File: src/rtl/param_universal_shift_register.sv
// ---------------------------------------------------------------------------
// param_universal_shift_register
//
// WIDTH-bit universal shift register with single-step operations (hold,
// logical shifts, load, rotates, arithmetic shift right, clear) and a
// multi-step burst mode driven by a small IDLE/RUN FSM.
//
// Ports:
//   clk       rising-edge clock for all state
//   rst_n     synchronous active-low reset (acts regardless of ena)
//   ena       clock enable; no state change when low (done still clears)
//   mode      3-bit operation select
//   start     burst request, sampled while IDLE
//   sin_l     serial bit entering the LSB on shift-left
//   sin_r     serial bit entering the MSB on logical shift-right
//   d         parallel load data
//   shamt     burst step count
//   q         register state
//   sout_msb  q[WIDTH-1]
//   sout_lsb  q[0]
//   busy      high while the burst FSM is in RUN
//   done      one-cycle pulse after a burst completes
// ---------------------------------------------------------------------------
module param_universal_shift_register #(
  parameter int WIDTH   = 8,
  parameter int SHAMT_W = 4
) (
  input  logic               clk,
  input  logic               rst_n,
  input  logic               ena,
  input  logic [2:0]         mode,
  input  logic               start,
  input  logic               sin_l,
  input  logic               sin_r,
  input  logic [WIDTH-1:0]   d,
  input  logic [SHAMT_W-1:0] shamt,
  output logic [WIDTH-1:0]   q,
  output logic               sout_msb,
  output logic               sout_lsb,
  output logic               busy,
  output logic               done
);

  localparam logic [2:0] M_HOLD  = 3'b000;
  localparam logic [2:0] M_SHR   = 3'b001;
  localparam logic [2:0] M_SHL   = 3'b010;
  localparam logic [2:0] M_LOAD  = 3'b011;
  localparam logic [2:0] M_ROR   = 3'b100;
  localparam logic [2:0] M_ROL   = 3'b101;
  localparam logic [2:0] M_ASR   = 3'b110;
  localparam logic [2:0] M_CLEAR = 3'b111;

  typedef enum logic {IDLE, RUN} state_t;

  state_t             state_reg;
  logic [WIDTH-1:0]   q_reg;
  logic [SHAMT_W-1:0] cnt_reg;
  logic [2:0]         mode_r_reg;
  logic               done_reg;

  // One step of the selected operation applied to value v.
  function automatic logic [WIDTH-1:0] step_fn(
    input logic [2:0]       m,
    input logic [WIDTH-1:0] v,
    input logic [WIDTH-1:0] load_val,
    input logic             sl,
    input logic             sr
  );
    logic [WIDTH-1:0] r;
    r = v;
    case (m)
      M_HOLD:  r = v;
      M_SHR:   r = {sr, v[WIDTH-1:1]};
      M_SHL:   r = {v[WIDTH-2:0], sl};
      M_LOAD:  r = load_val;
      M_ROR:   r = {v[0], v[WIDTH-1:1]};
      M_ROL:   r = {v[WIDTH-2:0], v[WIDTH-1]};
      M_ASR:   r = {v[WIDTH-1], v[WIDTH-1:1]};
      M_CLEAR: r = '0;
      default: r = v;
    endcase
    return r;
  endfunction

  // Only the shift/rotate modes make sense repeated; hold, load and clear
  // are idempotent so a start with them is treated as a plain single step.
  function automatic logic burst_ok(input logic [2:0] m);
    return (m == M_SHR) || (m == M_SHL) || (m == M_ROR) ||
           (m == M_ROL) || (m == M_ASR);
  endfunction

  always_ff @(posedge clk) begin
    if (!rst_n) begin
      state_reg  <= IDLE;
      q_reg      <= '0;
      cnt_reg    <= '0;
      mode_r_reg <= M_HOLD;
      done_reg   <= 1'b0;
    end else begin
      // done is a pulse: it always drops after one cycle, even with ena low.
      done_reg <= 1'b0;
      if (ena) begin
        case (state_reg)
          IDLE: begin
            if (start && burst_ok(mode)) begin
              // q is untouched on the accept edge; steps begin next edge.
              mode_r_reg <= mode;
              cnt_reg    <= shamt;
              if (shamt == '0) begin
                done_reg <= 1'b1;
              end else begin
                state_reg <= RUN;
              end
            end else begin
              q_reg <= step_fn(mode, q_reg, d, sin_l, sin_r);
            end
          end
          RUN: begin
            // Serial inputs are sampled live so bursts can stream data.
            q_reg   <= step_fn(mode_r_reg, q_reg, d, sin_l, sin_r);
            cnt_reg <= cnt_reg - SHAMT_W'(1);
            if (cnt_reg == SHAMT_W'(1)) begin
              state_reg <= IDLE;
              done_reg  <= 1'b1;
            end
          end
          default: state_reg <= IDLE;
        endcase
      end
    end
  end

  assign q        = q_reg;
  assign sout_msb = q_reg[WIDTH-1];
  assign sout_lsb = q_reg[0];
  assign busy     = (state_reg == RUN);
  assign done     = done_reg;

endmodule

File: config.mk
export PLATFORM = ihp-sg13g2
export DESIGN_NAME = param_universal_shift_register
export DESIGN_NICKNAME = d
export VERILOG_FILES = /design/src/rtl/param_universal_shift_register.sv
export SDC_FILE = /design/constraint.sdc
export NUM_CORES = 1
export LEC_CHECK = 0
export ABC_AREA = 1
export BUFFER_PORTS_ARGS = -buffer_cell sg13g2_buf_2
export CAP_MARGIN = 25
export CORE_MARGIN = 20
export CORE_UTILIZATION = 60
export CTS_BUF_LIST = sg13g2_buf_2
export DETAILED_ROUTE_END_ITERATION = 6
export PLACE_DENSITY = 0.86
export SLEW_MARGIN = 10
export SYNTH_ARGS = -nofsm -noshare
export SYNTH_HDL_FRONTEND = slang
export SYNTH_SLANG_ARGS = --single-unit
File: constraint.sdc
create_clock -name clk -period 1.7 [get_ports clk]
set_clock_uncertainty 0.05 [all_clocks]
set_input_delay 0 -clock clk [delete_from_list [all_inputs] [get_ports clk]]
set_output_delay 0 -clock clk [all_outputs]
set_load 0.05 [all_outputs]
File: ihp-sg13g2_excerpts/config.mk
# Some lines of ihp-sg13g2/config.mk
# A value set with ?= is a default, which the design's own settings replace.
export DONT_USE_CELLS += \
sg13g2_lgcp_1 \
sg13g2_sighold \
sg13g2_slgcp_1 \
sg13g2_dfrbp_2
export MIN_ROUTING_LAYER    ?= Metal2
export MAX_ROUTING_LAYER    ?= Metal5
File: ihp-sg13g2_excerpts/tech.lef
# Some lines of ihp-sg13g2/lef/sg13g2_tech.lef
LAYER Metal1
  TYPE ROUTING ;
  DIRECTION HORIZONTAL ;
  PITCH 0.42 ;
  WIDTH 0.16 ;
END Metal1
LAYER Metal2
  TYPE ROUTING ;
  DIRECTION VERTICAL ;
  PITCH 0.48 ;
  WIDTH 0.20 ;
END Metal2
LAYER Metal3
  TYPE ROUTING ;
  DIRECTION HORIZONTAL ;
  PITCH 0.42 ;
  WIDTH 0.20 ;
END Metal3
LAYER Metal4
  TYPE ROUTING ;
  DIRECTION VERTICAL ;
  PITCH 0.48 ;
  WIDTH 0.20 ;
END Metal4
LAYER Metal5
  TYPE ROUTING ;
  DIRECTION HORIZONTAL ;
  PITCH 0.42 ;
  WIDTH 0.20 ;
END Metal5
# Some lines of ihp-sg13g2/lef/sg13g2_stdcell.lef
SITE CoreSite
  CLASS CORE ;
  SIZE 0.48 BY 3.78 ;
END CoreSite
File: ihp-sg13g2_excerpts/setRC.tcl
# Some lines of ihp-sg13g2/setRC.tcl
# Resistance in kohm and capacitance in pF, per um of wire. Final timing uses extracted values instead.
set_layer_rc -layer Metal2 -resistance 2.53519E-03 -capacitance 1.69121E-04
set_layer_rc -layer Metal3 -resistance 1.54329E-03 -capacitance 1.82832E-04
set_layer_rc -layer Metal4 -resistance 6.31424E-04 -capacitance 1.66454E-04
set_layer_rc -layer Metal5 -resistance 6.84051E-04 -capacitance 8.57431E-05
set_wire_rc -signal -resistance 2.07259E-03 -capacitance 1.73072E-04
set_wire_rc -clock -resistance 2.48603E-03 -capacitance 1.44812E-04
File: ihp-sg13g2_excerpts/cells.lib
/* Parts of the Liberty data used for synthesis and timing (excerpt, values as in the source).
   Cells: for some kinds of gate, the type with the most instances after synthesis of the first run.
   Some cells of the worst setup path after synthesis of the first run are included. Some of that
   path's arcs have their delay table, with only the index points near the path's slews and loads.
   Everything else is left out. */
/* ihp-sg13g2/lib/sg13g2_stdcell_typ_1p20V_25C.lib */
library (sg13g2_stdcell_typ_1p20V_25C) {
  delay_model : table_lookup;
  capacitive_load_unit (1,pf);
  leakage_power_unit : "1pW";
  time_unit : "1ns";
  voltage_unit : "1V";
  nom_temperature : 25;
  nom_voltage : 1.2;
  operating_conditions (sg13g2_stdcell_typ_1p20V_25C) {
    process : 1;
    temperature : 25;
    voltage : 1.2;
  }
  lu_table_template (TIMING_DELAY_7x7ds1) {
    variable_1 : input_net_transition;
    variable_2 : total_output_net_capacitance;
  }
  cell (sg13g2_a21oi_1) {
    area : 9.072;
    cell_leakage_power : 114.477;
    pin (Y) {
      direction : "output";
      function : "!((A1*A2)+B1)";
      max_capacitance : 0.3;
      timing () {
        related_pin : "A2";
        timing_sense : negative_unate;
        timing_type : combinational;
        cell_rise (TIMING_DELAY_7x7ds1) {
          index_1 ("0.0186, 0.0966, 0.174");
          index_2 ("0.001, 0.0234, 0.039");
          values ( \
            "0.0549455, 0.186451, 0.276798", \
            "0.0831245, 0.219637, 0.310125", \
            "0.100136, 0.247476, 0.338835" \
          );
        }
      }
    }
    pin (A1) {
      direction : "input";
      capacitance : 0.00301392;
    }
    pin (A2) {
      direction : "input";
      capacitance : 0.00304949;
    }
    pin (B1) {
      direction : "input";
      capacitance : 0.00287829;
    }
  }
  cell (sg13g2_buf_1) {
    area : 7.2576;
    pin (X) {
      direction : "output";
      function : "A";
      max_capacitance : 0.3;
      timing () {
        related_pin : "A";
        timing_sense : positive_unate;
        timing_type : combinational;
        cell_fall (TIMING_DELAY_7x7ds1) {
          index_1 ("0.0186, 0.0966, 0.174");
          index_2 ("0.0234, 0.039, 0.0648");
          values ( \
            "0.107891, 0.142774, 0.200168", \
            "0.142136, 0.177085, 0.234525", \
            "0.163464, 0.198522, 0.256115" \
          );
        }
      }
    }
    pin (A) {
      direction : "input";
      capacitance : 0.00226339;
    }
  }
  cell (sg13g2_dfrbpq_1) {
    area : 48.9888;
    pin (Q) {
      direction : "output";
      function : "IQ";
      max_capacitance : 0.3;
      timing () {
        related_pin : "CLK";
        timing_sense : non_unate;
        timing_type : rising_edge;
        cell_rise (TIMING_DELAY_7x7ds1) {
          index_1 ("0.0186, 0.0966, 0.174");
          index_2 ("0.039, 0.0648, 0.108");
          values ( \
            "0.264872, 0.336742, 0.456284", \
            "0.303134, 0.374646, 0.494267", \
            "0.328671, 0.400172, 0.519756" \
          );
        }
      }
    }
    pin (CLK) {
      direction : "input";
      capacitance : 0.00276968;
    }
    pin (D) {
      direction : "input";
      capacitance : 0.00141962;
    }
    pin (RESET_B) {
      direction : "input";
      capacitance : 0.00508666;
    }
    ff (IQ,IQN) {
      clear : "RESET_B'";
      clocked_on : "CLK";
      next_state : "D";
    }
  }
  cell (sg13g2_inv_1) {
    area : 5.4432;
    cell_leakage_power : 63.0032;
    pin (Y) {
      direction : "output";
      function : "!(A)";
      max_capacitance : 0.3;
    }
    pin (A) {
      direction : "input";
      capacitance : 0.00286745;
    }
  }
  cell (sg13g2_inv_2) {
    area : 7.2576;
    pin (Y) {
      direction : "output";
      function : "!(A)";
      max_capacitance : 0.6;
      timing () {
        related_pin : "A";
        timing_sense : negative_unate;
        timing_type : combinational;
        cell_fall (TIMING_DELAY_7x7ds1) {
          index_1 ("0.0966, 0.174");
          index_2 ("0.001, 0.0468");
          values ( \
            "0.0342181, 0.117249", \
            "0.0429622, 0.15119" \
          );
        }
      }
    }
    pin (A) {
      direction : "input";
      capacitance : 0.00567488;
    }
  }
  cell (sg13g2_nand2_1) {
    area : 7.2576;
    cell_leakage_power : 81.2456;
    pin (Y) {
      direction : "output";
      function : "!(A*B)";
      max_capacitance : 0.3;
    }
    pin (A) {
      direction : "input";
      capacitance : 0.00288593;
    }
    pin (B) {
      direction : "input";
      capacitance : 0.00297812;
    }
  }
  cell (sg13g2_nor2_1) {
    area : 7.2576;
    cell_leakage_power : 82.9235;
    pin (Y) {
      direction : "output";
      function : "!(A+B)";
      max_capacitance : 0.3;
      timing () {
        related_pin : "A";
        timing_sense : negative_unate;
        timing_type : combinational;
        cell_rise (TIMING_DELAY_7x7ds1) {
          index_1 ("0.0966, 0.174, 0.3294");
          index_2 ("0.001, 0.0234");
          values ( \
            "0.0656106, 0.20404", \
            "0.078468, 0.231196", \
            "0.0942048, 0.278964" \
          );
        }
      }
    }
    pin (A) {
      direction : "input";
      capacitance : 0.00304068;
    }
    pin (B) {
      direction : "input";
      capacitance : 0.00291906;
    }
  }
}
# Word level (Yosys, flattened, before mapping)
# Index checks and enable logic that the tools add are counted.
dict set report word_totals {
  regBits 17
  latch_bits 0
  mem_bits_rw 0
  mem_bits_ro 0
  input_bits 21
  elab_cells 56
  mem_count 0
}
dict set report classes {
  n_addsub 1
  n_mul 0
  n_div 0
  order_cmp 0
  n_eq_ne 21
  shift 0
  n_mux 14
  n_bitwise 1
  reduce_logical 13
}
# operator count
set op_table {}
lappend op_table {{one-hot mux 8 bit (7 select lines)} 2}
lappend op_table {{equality test 3 bit, second input constant} 8}
lappend op_table {{one-hot mux 8 bit (2 select lines)} 1}
lappend op_table {{equality test 3 x 2 -> 1 bit, second input constant} 4}
lappend op_table {{inequality test 2 bit, second input constant} 6}
lappend op_table {{two-way mux 8 bit} 1}
lappend op_table {{one-hot mux 4 bit (2 select lines)} 1}
lappend op_table {{equality test 3 x 1 -> 1 bit, second input constant} 2}
lappend op_table {{logical NOT 3 bit} 2}
lappend op_table {{two-way mux 1 bit} 6}
lappend op_table {{AND reduction 6 bit} 1}
lappend op_table {{equality test 4 x 1 -> 1 bit, second input constant} 1}
lappend op_table {{logical NOT 4 bit} 1}
lappend op_table {{logical OR 1 bit} 4}
lappend op_table {{two-way mux 4 bit} 1}
lappend op_table {{one-hot mux 1 bit (2 select lines)} 2}
lappend op_table {{AND reduction 2 bit} 2}
lappend op_table {{AND reduction 4 bit} 1}
lappend op_table {{subtractor 4 x 1 -> 4 bit, second input constant} 1}
lappend op_table {{AND reduction 3 bit} 1}
lappend op_table {{logical AND 1 bit} 1}
lappend op_table {{inverter 1 bit} 1}

# Longest topological paths before layout
# Gate-level depths: netlist of the first run.
dict set report logic_depth {
  ltp_word 8
  depth_mapped 9
}

# Least setup slack after synthesis of the first run
# Ideal clock, no wire load.
dict set report synth_path {
  path_kind {reg-to-reg}
  startpoint {register state_reg, in the netlist busy}
  endpoint {register q_reg[7], in the netlist q[7]}
  arrival_ps 971
  t_required_ps 1531
  path_slack_ps 560
  path_stages_with_launch 8
  path_buffers 2
  path_cell_list {dfrbpq_1 > buf_1 > inv_2 > buf_1 > nor2_1 > nand3_1 > a21oi_1 > nor2_1}
}
dict set report synth_via {
  elab_chain_len 3
}
# item line
set synth_rtl {}
lappend synth_rtl {{from (decl)} 55} ;# state_t state_reg;
lappend synth_rtl {{from (signal assigned)} 94} ;# state_reg <= IDLE;
lappend synth_rtl {{from (signal assigned)} 112} ;# state_reg <= RUN;
lappend synth_rtl {{from (signal assigned)} 123} ;# state_reg <= IDLE;
lappend synth_rtl {{inverter 1 bit} -}
lappend synth_rtl {{inequality test 2 bit (no source line)} -}
lappend synth_rtl {{AND reduction 6 bit (no source line)} -}
lappend synth_rtl {{to (signal assigned)} 115} ;# q_reg <= step_fn(mode, q_reg, d, sin_l, sin_r);
lappend synth_rtl {{to (signal assigned)} 120} ;# q_reg <= step_fn(mode_r_reg, q_reg, d, sin_l, sin_r);
lappend synth_rtl {{to (decl)} 56} ;# logic [WIDTH-1:0] q_reg;
# Several ways; a longest one is shown, not always the timed one.
# A chain may end at the register's enable or synchronous reset.

# Worst setup path after layout of the first run
dict set report layout_path {
  startpoint {register state_reg, in the netlist busy}
  endpoint {register state_reg, in the netlist busy}
}
dict set report layout_via {
  elab_chain_len 2
}
# item line
set layout_rtl {}
lappend layout_rtl {{inverter 1 bit} -}
lappend layout_rtl {{one-hot mux 1 bit (2 select lines) *} 103} ;# case (state_reg)
# Every way passes the cells marked *; elsewhere a longest branch is shown, timed or not.

# The excerpt's cells in the synthesized netlist of the first run
# cell_type count area_um2
set synth_cells_by_type {}
lappend synth_cells_by_type {nand2_1 45 326.6}
lappend synth_cells_by_type {nor2_1 36 261.3}
lappend synth_cells_by_type {inv_1 22 119.8}
lappend synth_cells_by_type {a21oi_1 21 190.5}
lappend synth_cells_by_type {dfrbpq_1 17 832.8}
lappend synth_cells_by_type {buf_1 7 50.8}
lappend synth_cells_by_type {inv_2 2 14.5}
lappend synth_cells_by_type {{other types (14)} 82 836.4}
lappend synth_cells_by_type {{all cells} 232 2632.7}

# Slew, load and delay along the worst setup path after synthesis of the first run
# Ideal clock, no wire load.
dict set report synth_launch {
  path_kind {reg-to-reg}
  launch_clock_arrival_ns 0.0000
}
# cell_type arc edge_in_out in_slew_ns fanout load_pF arc_delay_ns
set synth_arcs {}
lappend synth_arcs {dfrbpq_1 {CLK to Q} {rise to rise} 0.0000 2 0.0523 0.2928}
lappend synth_arcs {buf_1 {A to X} {rise to rise} 0.2189 8 0.0265 0.1886}
lappend synth_arcs {inv_2 {A to Y} {rise to fall} 0.1174 7 0.0204 0.0746}
lappend synth_arcs {buf_1 {A to X} {fall to fall} 0.0536 10 0.0302 0.1386}
lappend synth_arcs {nor2_1 {A to Y} {fall to rise} 0.1004 1 0.0031 0.0794}
lappend synth_arcs {nand3_1 {B to Y} {rise to fall} 0.0531 1 0.0030 0.0772}
lappend synth_arcs {a21oi_1 {A2 to Y} {fall to rise} 0.0558 1 0.0030 0.0804}
lappend synth_arcs {nor2_1 {A to Y} {rise to fall} 0.0578 1 0.0014 0.0395}
dict set report synth_capture {
  arrival_ns 0.9711
  t_required_ns 1.5310
  path_slack_ns 0.5599
}

==> results of run 1 <==
[what timing repair did]
item,in CTS,in global routing
endpoints found under the setup margin,0,0
gates resized for setup,0,0
hold buffers,4,0
hold endpoints to repair,4,0
[cell usage after synthesis (2+ instances only)]
library cell	n
a21oi_1	21
a21oi_2	2
buf_1	7
buf_8	2
dfrbpq_1	17
inv_1	22
inv_2	2
nand2_1	45
nand2_2	3
nand2b_1	2
nand3_1	43
nor2_1	36
nor2b_1	3
nor3_1	9
nor4_1	2
o21ai_1	11
[worst reg2reg max path, delay by kind of cell, from the launching register on]
kind / cells / stage delay (ns)
compound gates: 1 / 0.12
buf+inv: 3 / 0.48
flops: 1 / 0.26
simple gates: 5 / 0.37
[per-layer routing]
| layer | global-route usage, % | wire length, µm | up-vias |
|---|---|---|---|
| Metal5 | 0 | 0 | - |
| Metal3 | 12.3 | 2840 | 107 |
| Metal1 | - | - | 874 |
| Metal4 | 0.659 | 564 | 0 |
| Metal2 | 21.7 | 3020 | 806 |
[report_power, final]
group	total, W	switching [W]	internal, W
clock network	0.000170	0.000106	0.0000642
logic	0.000200	0.000132	0.0000682
registers	0.000584	0.0000187	0.000565
total	0.000954	0.000257	0.000697
[per-stage QoR]
stage / util (%) / power (W) / setup WS (ns) / std cells
after CTS: 77.8 / 0.000948 / 0.448 / 292
after detailed placement: 74.6 / 0.000779 / 0.476 / 280
after global placement: 74.6 / 0.000777 / 0.484 / 280
after global routing: 77.8 / 0.000991 / 0.178 / 292
after floorplan: - / 0.000726 / 0.560 / 248
final: 77.8 / 0.000954 / 0.311 / 292
[kinds of logic after synthesis]
group                  share of synthesized area (%)
AND/OR/NAND/NOR                                 44.5
AO/OA/AOI/OAI                                   12.5
buffers and inverters                           10.5
XOR/XNOR                                       0.551
other                                          0.276
flip-flops                                      31.6
[worst paths after layout]
path              slack [ns]                         end  cells after the start
hold reg to reg         0.32     cnt_reg[2]$_SDFFE_PN0P_                      2
setup reg to reg        0.31           busy$_SDFFE_PN0P_                      9
hold / removal          0.01  mode_r_reg[1]$_SDFFE_PN0P_                      3
setup / recovery        0.31           busy$_SDFFE_PN0P_                      9
[area by class of cell]
| cell class | instances | area [µm²] | area share [%] |
|---|---|---|---|
| tie cells | 17 | 123 | 3.99 |
| flip-flops and latches | 17 | 833 | 26.9 |
| inverters | 24 | 134 | 4.34 |
| clock inverters | 3 | 16.3 | 0.528 |
| multi-input cells | 180 | 1520 | 48.9 |
| clock buffers | 5 | 45.4 | 1.47 |
| repair buffers | 46 | 428 | 13.8 |
==> reports/metrics.cfg, run 1 <==
[clock_tree]
cts_setup_buffers = 0
numCtsBuffers = 5
path_clk_slew_ns = 0.08
htreeDepth = 2
clockBufferDepth = 2
cts_tree = done
clock_sinks = 17
cts-root-buf = buf_2
clock_latency_ns = 0.20

[critical_path]
crit_family = buffers and inverters
crit_chain = buf_1 > buf_1 > nor2_1 > inv_1 > nor4_1 > a21oi_1 > nand2b_1 > nand2_1 > nor2_1
start_kind = register
slowest_stage = dfrbpq_1
rr_startpoint = busy$_SDFFE_PN0P_
crit_arrival_ns = 1.42
path_buf_inv = 3
worst_ep_required_time_ns = 1.73
end_kind = register
path_max_fanout = 8
crit_type = register to register
cp-startpoint = busy$_SDFFE_PN0P_
slowest_delay_ns = 0.26

[final_layout]
diodes = 0
final_common_cell = nand2_1
drive_gt1_share_pct = 15.4
fin_nets = 312
final_cell_mix = nand2_1 (45), nand3_1 (43), buf_2 (37)
largest_register_ffs = 8
num-fill-cells = 211
design_area_um2 = 3100
syn2layout_area_growth_pct = 17.6

[synth]
ys.flop_type = dfrbpq_1
syn_area_um2 = 2630
ys_seq_area_share_pct = 31.6
syn-instance-count = 232
syn_avg_cell_area_um2 = 11.3
synth.largest_area_cell = dfrbpq_1
synth-warning-count = 1
synth.area.top_cells = dfrbpq_1 (32%), nand3_1 (15%), nand2_1 (12%)
synth_cell_types = 21
synth.top_cell.area_share_pct = 31.6
ys_seq_elements = 17

[floorplan]
fp.dieW_um = 106
rows = 16
ios = 33
initial_core_util_pct = 66.2
die_h_um = 106
nWellTaps = 0
die_area_um2 = 11300
core_area_um2 = 3980

[detailed_routing]
post-route-drc-count = 0
drt_iter0_drc = 195
postRouteAntennaNets = 0
via_per_inst = 6.12
totalWireLength_mm = 6.43
dr.pass1.iters = 4
vias = 1787
wire_per_inst_um = 22.0

[timing]
max_freq_mhz = 720
drv_fanout = 0
drv_slew = 0
finalHoldViolCount = 0
holdWs_ns = 0.0123
rsz0062_at_grt = false
worst_slew_pin_slew_ns = 0.315
setup_viol_count_final = 0
period_needed_ns = 1.39
slew_headroom_pct = 87.4
period_share_pct = 81.7
fin_setup_tns_ns = 0

[power]
p_per_area_nw_per_um2 = 308
peakVddDrop_mv = 2.90
p_leak_nw = 64.0

[global_routing]
grt_use_total_pct = 8.34
antenna_found_initial = 0
grt_pass1_wl_mm = 10.3
grt_remaining_overflow = 0
grt_pass1_vias = 1714
grt_max_degree = 9

[hold_path]
min_from = mode[1]
holdCritPathClass = primary input to register

[place]
dp.final_hpwl_mm = 4.55
gp_congestion = 0.511
placed_area_um2 = 2970
io_buffers = 32

[status]
status = completed

[run]
drv_cap = 0

Note: power is estimated with default switching activity, not from simulation.
==> run 2, diff against run 1 <==
--- a/config.mk
+++ b/config.mk
@@ -5,14 +5,14 @@
 export SDC_FILE = /design/constraint.sdc
 export NUM_CORES = 1
 export LEC_CHECK = 0
-export ABC_AREA = 1
+export ABC_AREA = 0
 export BUFFER_PORTS_ARGS = -buffer_cell sg13g2_buf_2
 export CAP_MARGIN = 25
 export CORE_MARGIN = 20
-export CORE_UTILIZATION = 60
+export CORE_UTILIZATION = 53
 export CTS_BUF_LIST = sg13g2_buf_2
 export DETAILED_ROUTE_END_ITERATION = 6
-export PLACE_DENSITY = 0.86
+export PLACE_DENSITY = 0.79
 export SLEW_MARGIN = 10
 export SYNTH_ARGS = -nofsm -noshare
 export SYNTH_HDL_FRONTEND = slang
==> constraint.sdc (replaced) <==
create_clock -name clk -period 1.2 [get_ports clk]
set_clock_uncertainty 0.05 [all_clocks]
set_input_delay 0 -clock clk [delete_from_list [all_inputs] [get_ports clk]]
set_output_delay 0 -clock clk [all_outputs]
set_load 0.05 [all_outputs]
==> run 2 against run 1 <==
Compared with the run above: power up 44%; die area is 18% higher; core utilization decreased by 12 points; global-route usage is 1.3 points lower; final area grew 14%; via count fell by 1.0%; count of clock-buffer cells in the layout unchanged; synthesized cell count decreased by 5.2%; wire length grew 4.8%; clock power increased by 35%.
==> reports/metrics.cfg, run 2 <==
[timing]
period_needed_ns = 1.15
slew_headroom_pct = 90.1
drv_fanout = 0
holdWs_ns = 0.0306
finalHoldViolCount = 0
fin_setup_tns_ns = 0
period_share_pct = 96.2
setup_viol_count_final = 0
drv_slew = 0
worst_slew_pin_slew_ns = 0.247
max_freq_mhz = 866

[synth]
synth.largest_area_cell = dfrbpq_1
ys_seq_area_share_pct = 27.7
synth_cell_types = 28
syn-instance-count = 220
yosys-top-cells-count = nand2_1 (27), o21ai_1 (21), mux2_1 (18), dfrbpq_1 (17), nor2b_1 (15)
synth.most_common_cell = nand2_1
syn_area_um2 = 3010
synth.top_cell.area_share_pct = 27.7
ys_seq_elements = 17
syn_avg_cell_area_um2 = 13.7
ys.flop_type = dfrbpq_1
synth.area.top_cells = dfrbpq_1 (28%), mux2_1 (11%), nand2_1 (6.5%)
synth-warning-count = 1

[critical_path]
path_max_fanout = 6
path_buf_inv = 3
crit_family = buffers and inverters
slowest_stage = dlygate4sd3_1
start_kind = primary input
crit_type = primary input to register
crit_cells = 8
crit_chain = dlygate4sd3_1 > buf_2 > buf_2 > nor2b_1 > a21o_1 > a221oi_1 > a22oi_1 > a21o_1
worst_ep_required_time_ns = 1.24
crit_arrival_ns = 1.19
r2r_cells = 5
slowest_delay_ns = 0.36
end_kind = register

[global_routing]
grt_remaining_overflow = 0
grt_max_degree = 9
grt_pass1_wl_mm = 10.8
antenna_found_initial = 0
grt_use_total_pct = 7.08
grt_pass1_vias = 1732

[clock_tree]
numCtsBuffers = 5
cts-root-buf = buf_2
clock_sinks = 17
clock_latency_ns = 0.20
clockBufferDepth = 2
cts_tree = done
htreeDepth = 2
path_clk_slew_ns = 0.06

[final_layout]
fin_nets = 311
finalNonFillerCells = 291
final_cell_mix = buf_2 (41), nand2_1 (27), buf_1 (23)
syn2layout_area_growth_pct = 16.9
largest_register_ffs = 8
diodes = 0
drive_gt1_share_pct = 17.9
final_common_cell = buf_2
num-fill-cells = 300

[floorplan]
ios = 33
die_h_um = 115
die_area_um2 = 13300
core_area_um2 = 5380
rows = 19
fp.dieW_um = 115
initial_core_util_pct = 56.0
nWellTaps = 0

[power]
peakVddDrop_mv = 4.14
p_leak_nw = 130
p_per_area_nw_per_um2 = 390

[run]
drv_cap = 0

[detailed_routing]
vias = 1769
totalWireLength_mm = 6.74
post-route-drc-count = 0
drt_iter0_drc = 107
wire_per_inst_um = 23.1
postRouteAntennaNets = 0
dr.pass1.iters = 4
via_per_inst = 6.08

[place]
gp_congestion = 0.512
io_buffers = 32
dp.final_hpwl_mm = 5.32
placed_cells = 276

[hold_path]
min_path_cells = 5
holdCritPathClass = primary input to register

[status]
status = completed

==> run 2: cell type report <==
type / instances / area (µm²) / share of cell area (%)
clock buffer: 5 / 45.4 / 1.29
sequential: 17 / 838 / 23.8
timing repair buffer: 64 / 582 / 16.6
multi-input combinational: 177 / 1870 / 53.1
clock inverter: 3 / 16.3 / 0.464
tie: 17 / 123 / 3.51
inverter: 8 / 43.5 / 1.24
==> run 2: cells by family after synthesis <==
family | after synthesis | share of synthesized area [%]
AO/OA/AOI/OAI | 66 | 23.5
XOR/XNOR | 2 | 0.965
buffers and inverters | 25 | 10.2
flip-flops | 17 | 27.7
multiplexers | 19 | 11.5
other | 1 | 0.241
AND/OR/NAND/NOR | 90 | 25.9
==> run 2: stage by stage <==
step	worst slack (ns)	total power, W	utilization [%]	area (µm²)
finish	0.0451	0.00137	65.4	3520
global route	-0.0117	0.00144	65.4	3520
CTS	0.0261	0.00137	64.7	3480
detailed placement	0.0506	0.00113	62.3	3350
global placement	0.0728	0.00113	62.3	3350
floorplan	0.0647	0.00106	-	3130
==> run 2: power by group <==
group	switching, W	internal, W	total [W]
combinational	0.000182	0.000142	0.000324
clock	0.000139	0.0000904	0.000229
sequential	0.0000220	0.000795	0.000817
total	0.000343	0.00103	0.00137
==> run 2: metal layers <==
metal	track usage, %	vias to the layer above	routed length (µm)
Metal5	0	-	0
Metal4	0.0704	0	341
Metal2	19.8	772	3650
Metal1	-	924	-
Metal3	9.82	73	2740
==> run 2: worst paths after layout <==
path | from | to | slack, ns
setup / recovery | mode[2] | q[4]$_SDFFE_PN0P_ | 0.05
hold / removal | shamt[3] | cnt_reg[3]$_SDFFE_PN0P_ | 0.03
setup reg to reg | mode_r_reg[0]$_SDFFE_PN0P_ | q[0]$_SDFFE_PN0P_ | 0.07
hold reg to reg | cnt_reg[3]$_SDFFE_PN0P_ | cnt_reg[3]$_SDFFE_PN0P_ | 0.29
==> run 2: worst min-delay path: stages <==
cell and delay, ns:
buf_2 0.06, nand2_1 0.04, o21ai_1 0.05, nand2_1 0.05
a21oi_1 0.05
==> run 2: timing repair <==
item	in CTS	in global routing
hold buffers	4	0
setup buffers	0	3
gates resized for setup	0	7
hold endpoints to repair	5	0
setup endpoints to repair	0	7
==> run 3, diff against run 2 <==
--- a/config.mk
+++ b/config.mk
@@ -7,12 +7,13 @@
 export LEC_CHECK = 0
 export ABC_AREA = 0
 export BUFFER_PORTS_ARGS = -buffer_cell sg13g2_buf_2
-export CAP_MARGIN = 25
+export CAP_MARGIN = 0
 export CORE_MARGIN = 20
 export CORE_UTILIZATION = 53
 export CTS_BUF_LIST = sg13g2_buf_2
 export DETAILED_ROUTE_END_ITERATION = 6
 export PLACE_DENSITY = 0.79
+export SETUP_SLACK_MARGIN = 0.2
 export SLEW_MARGIN = 10
 export SYNTH_ARGS = -nofsm -noshare
 export SYNTH_HDL_FRONTEND = slang
==> run 3 against run 2 <==
Compared with the run above: combinational power grew 6.8%; hold slack gained 0.012 ns; sequential power is essentially flat; die area is the same; fmax grew 7.2%; final area grew 4.1%; power grew 1.4%; largest cell class unchanged.
==> reports/metrics.cfg, run 3 (synthesis results as in run 2) <==
[final_layout]
final_common_cell = buf_2
diodes = 0
fin_nets = 323
syn2layout_area_growth_pct = 21.6
utilization_pct = 68.1
num-fill-cells = 269
largest_register_ffs = 8
drive_gt1_share_pct = 22.8
final_cell_mix = buf_2 (45), buf_1 (30), nand2_1 (25)

[timing]
worst_slew_pin_slew_ns = 0.210
period_needed_ns = 1.08
slew_headroom_pct = 91.6
max_freq_mhz = 928
rsz0062_at_grt = true
finalHoldViolCount = 0
drv_slew = 0
setup_viol_count_final = 0
period_share_pct = 89.8
drv_fanout = 0
fin_setup_tns_ns = 0

[critical_path]
crit_arrival_ns = 1.10
path_max_fanout = 6
cp-startpoint = mode_r_reg[1]$_SDFFE_PN0P_
critPathCapture = q[5]$_SDFFE_PN0P_
crit_type = register to register
start_kind = register
reg2reg_to = q[5]$_SDFFE_PN0P_
rr_startpoint = mode_r_reg[1]$_SDFFE_PN0P_
r2r_cells = 7
worst_ep_required_time_ns = 1.22
reg2reg_setup_slack_ns = 0.12
end_kind = register

[global_routing]
grt_max_degree = 9
grt_use_total_pct = 7.18
antenna_found_initial = 0
grt_pass1_wl_mm = 11.1
grt_pass1_vias = 1758
grt_remaining_overflow = 0

[detailed_routing]
vias = 1844
totalWireLength_mm = 7.04
dr.pass1.iters = 4
post-route-drc-count = 0
postRouteAntennaNets = 0
wire_per_inst_um = 23.2
drt_iter0_drc = 124
via_per_inst = 6.09

[place]
gp_congestion = 0.510
io_buffers = 32
dp.final_hpwl_mm = 5.40

[floorplan]
nWellTaps = 0
fp.dieW_um = 115
initial_core_util_pct = 56.0
die_h_um = 115
die_area_um2 = 13300
ios = 33
rows = 19
core_area_um2 = 5380

[hold_path]
holdCritPathClass = primary input to register
min_path_cells = 5
min_from = shamt[3]

[clock_tree]
htreeDepth = 2
clock_sinks = 17
clockBufferDepth = 2
cts_tree = done
clock_latency_ns = 0.19
path_clk_slew_ns = 0.06
numCtsBuffers = 5
cts-root-buf = buf_2

[power]
p_leak_nw = 129
p_per_area_nw_per_um2 = 379
peakVddDrop_mv = 7.98

[status]
status = completed

[run]
drv_cap = 0

-- run 3: worst min-delay path by stage --
stage                                    to  slack [ns]
floorplan                 q[7]$_SDFFE_PN0P_        0.04
global placement          q[7]$_SDFFE_PN0P_        0.14
detailed placement        q[7]$_SDFFE_PN0P_        0.14
CTS                         done$_SDFF_PN0_        0.04
global route        cnt_reg[2]$_SDFFE_PN0P_        0.04
finish              cnt_reg[3]$_SDFFE_PN0P_        0.04
-- run 3: area by class of cell --
type / count / area, µm² / share of cell area, %
flip-flops and latches: 17 / 844 / 23.0
multi-input cells: 177 / 1900 / 51.8
clock inverters: 3 / 16.3 / 0.446
tie cells: 17 / 123 / 3.37
repair buffers: 76 / 691 / 18.9
clock buffers: 5 / 45.4 / 1.24
inverters: 8 / 45.4 / 1.24
-- run 3: per-layer routing --
layer	routed length (µm)	global-route usage, %	vias to the layer above
Metal1	-	-	944
Metal2	3800	20.3	828
Metal3	2840	9.84	70
Metal4	379	0	2
Metal5	20	0	-
-- run 3: through the flow --
step	hold slack, ns	instances	area, µm²	total power, W	setup slack, ns
after floorplan	0.0365	236	3130	0.00106	0.189
after global placement	0.136	276	3350	0.00113	0.0917
after detailed placement	0.137	276	3350	0.00114	0.0584
after CTS	0.0384	298	3600	0.00138	0.173
after global routing	0.0405	303	3660	0.00145	0.0784
final	0.0424	303	3660	0.00139	0.123
-- run 3: power by group --
part,switching [W],total [W],internal (W)
logic,0.000192,0.000346,0.000155
clock network,0.000134,0.000224,0.0000904
registers,0.0000220,0.000819,0.000797
total,0.000348,0.00139,0.00104
-- run 3: worst max-delay path, stage by stage, from the launching register on --
cell and delay, ns:
dfrbpq_2 0.24, buf_2 0.11, mux2_1 0.16, a22oi_1 0.13, buf_1 0.11, nand2_2 0.05
nand3_1 0.05, o21ai_1 0.06
-- run 3: what timing repair did --
action / in CTS / in global routing
hold buffers: 3 / 0
hold endpoints to repair: 4 / 0
pin swaps: 9 / 12
setup buffers: 11 / 5
setup endpoints to repair: 8 / 12
resized for setup: 15 / 8
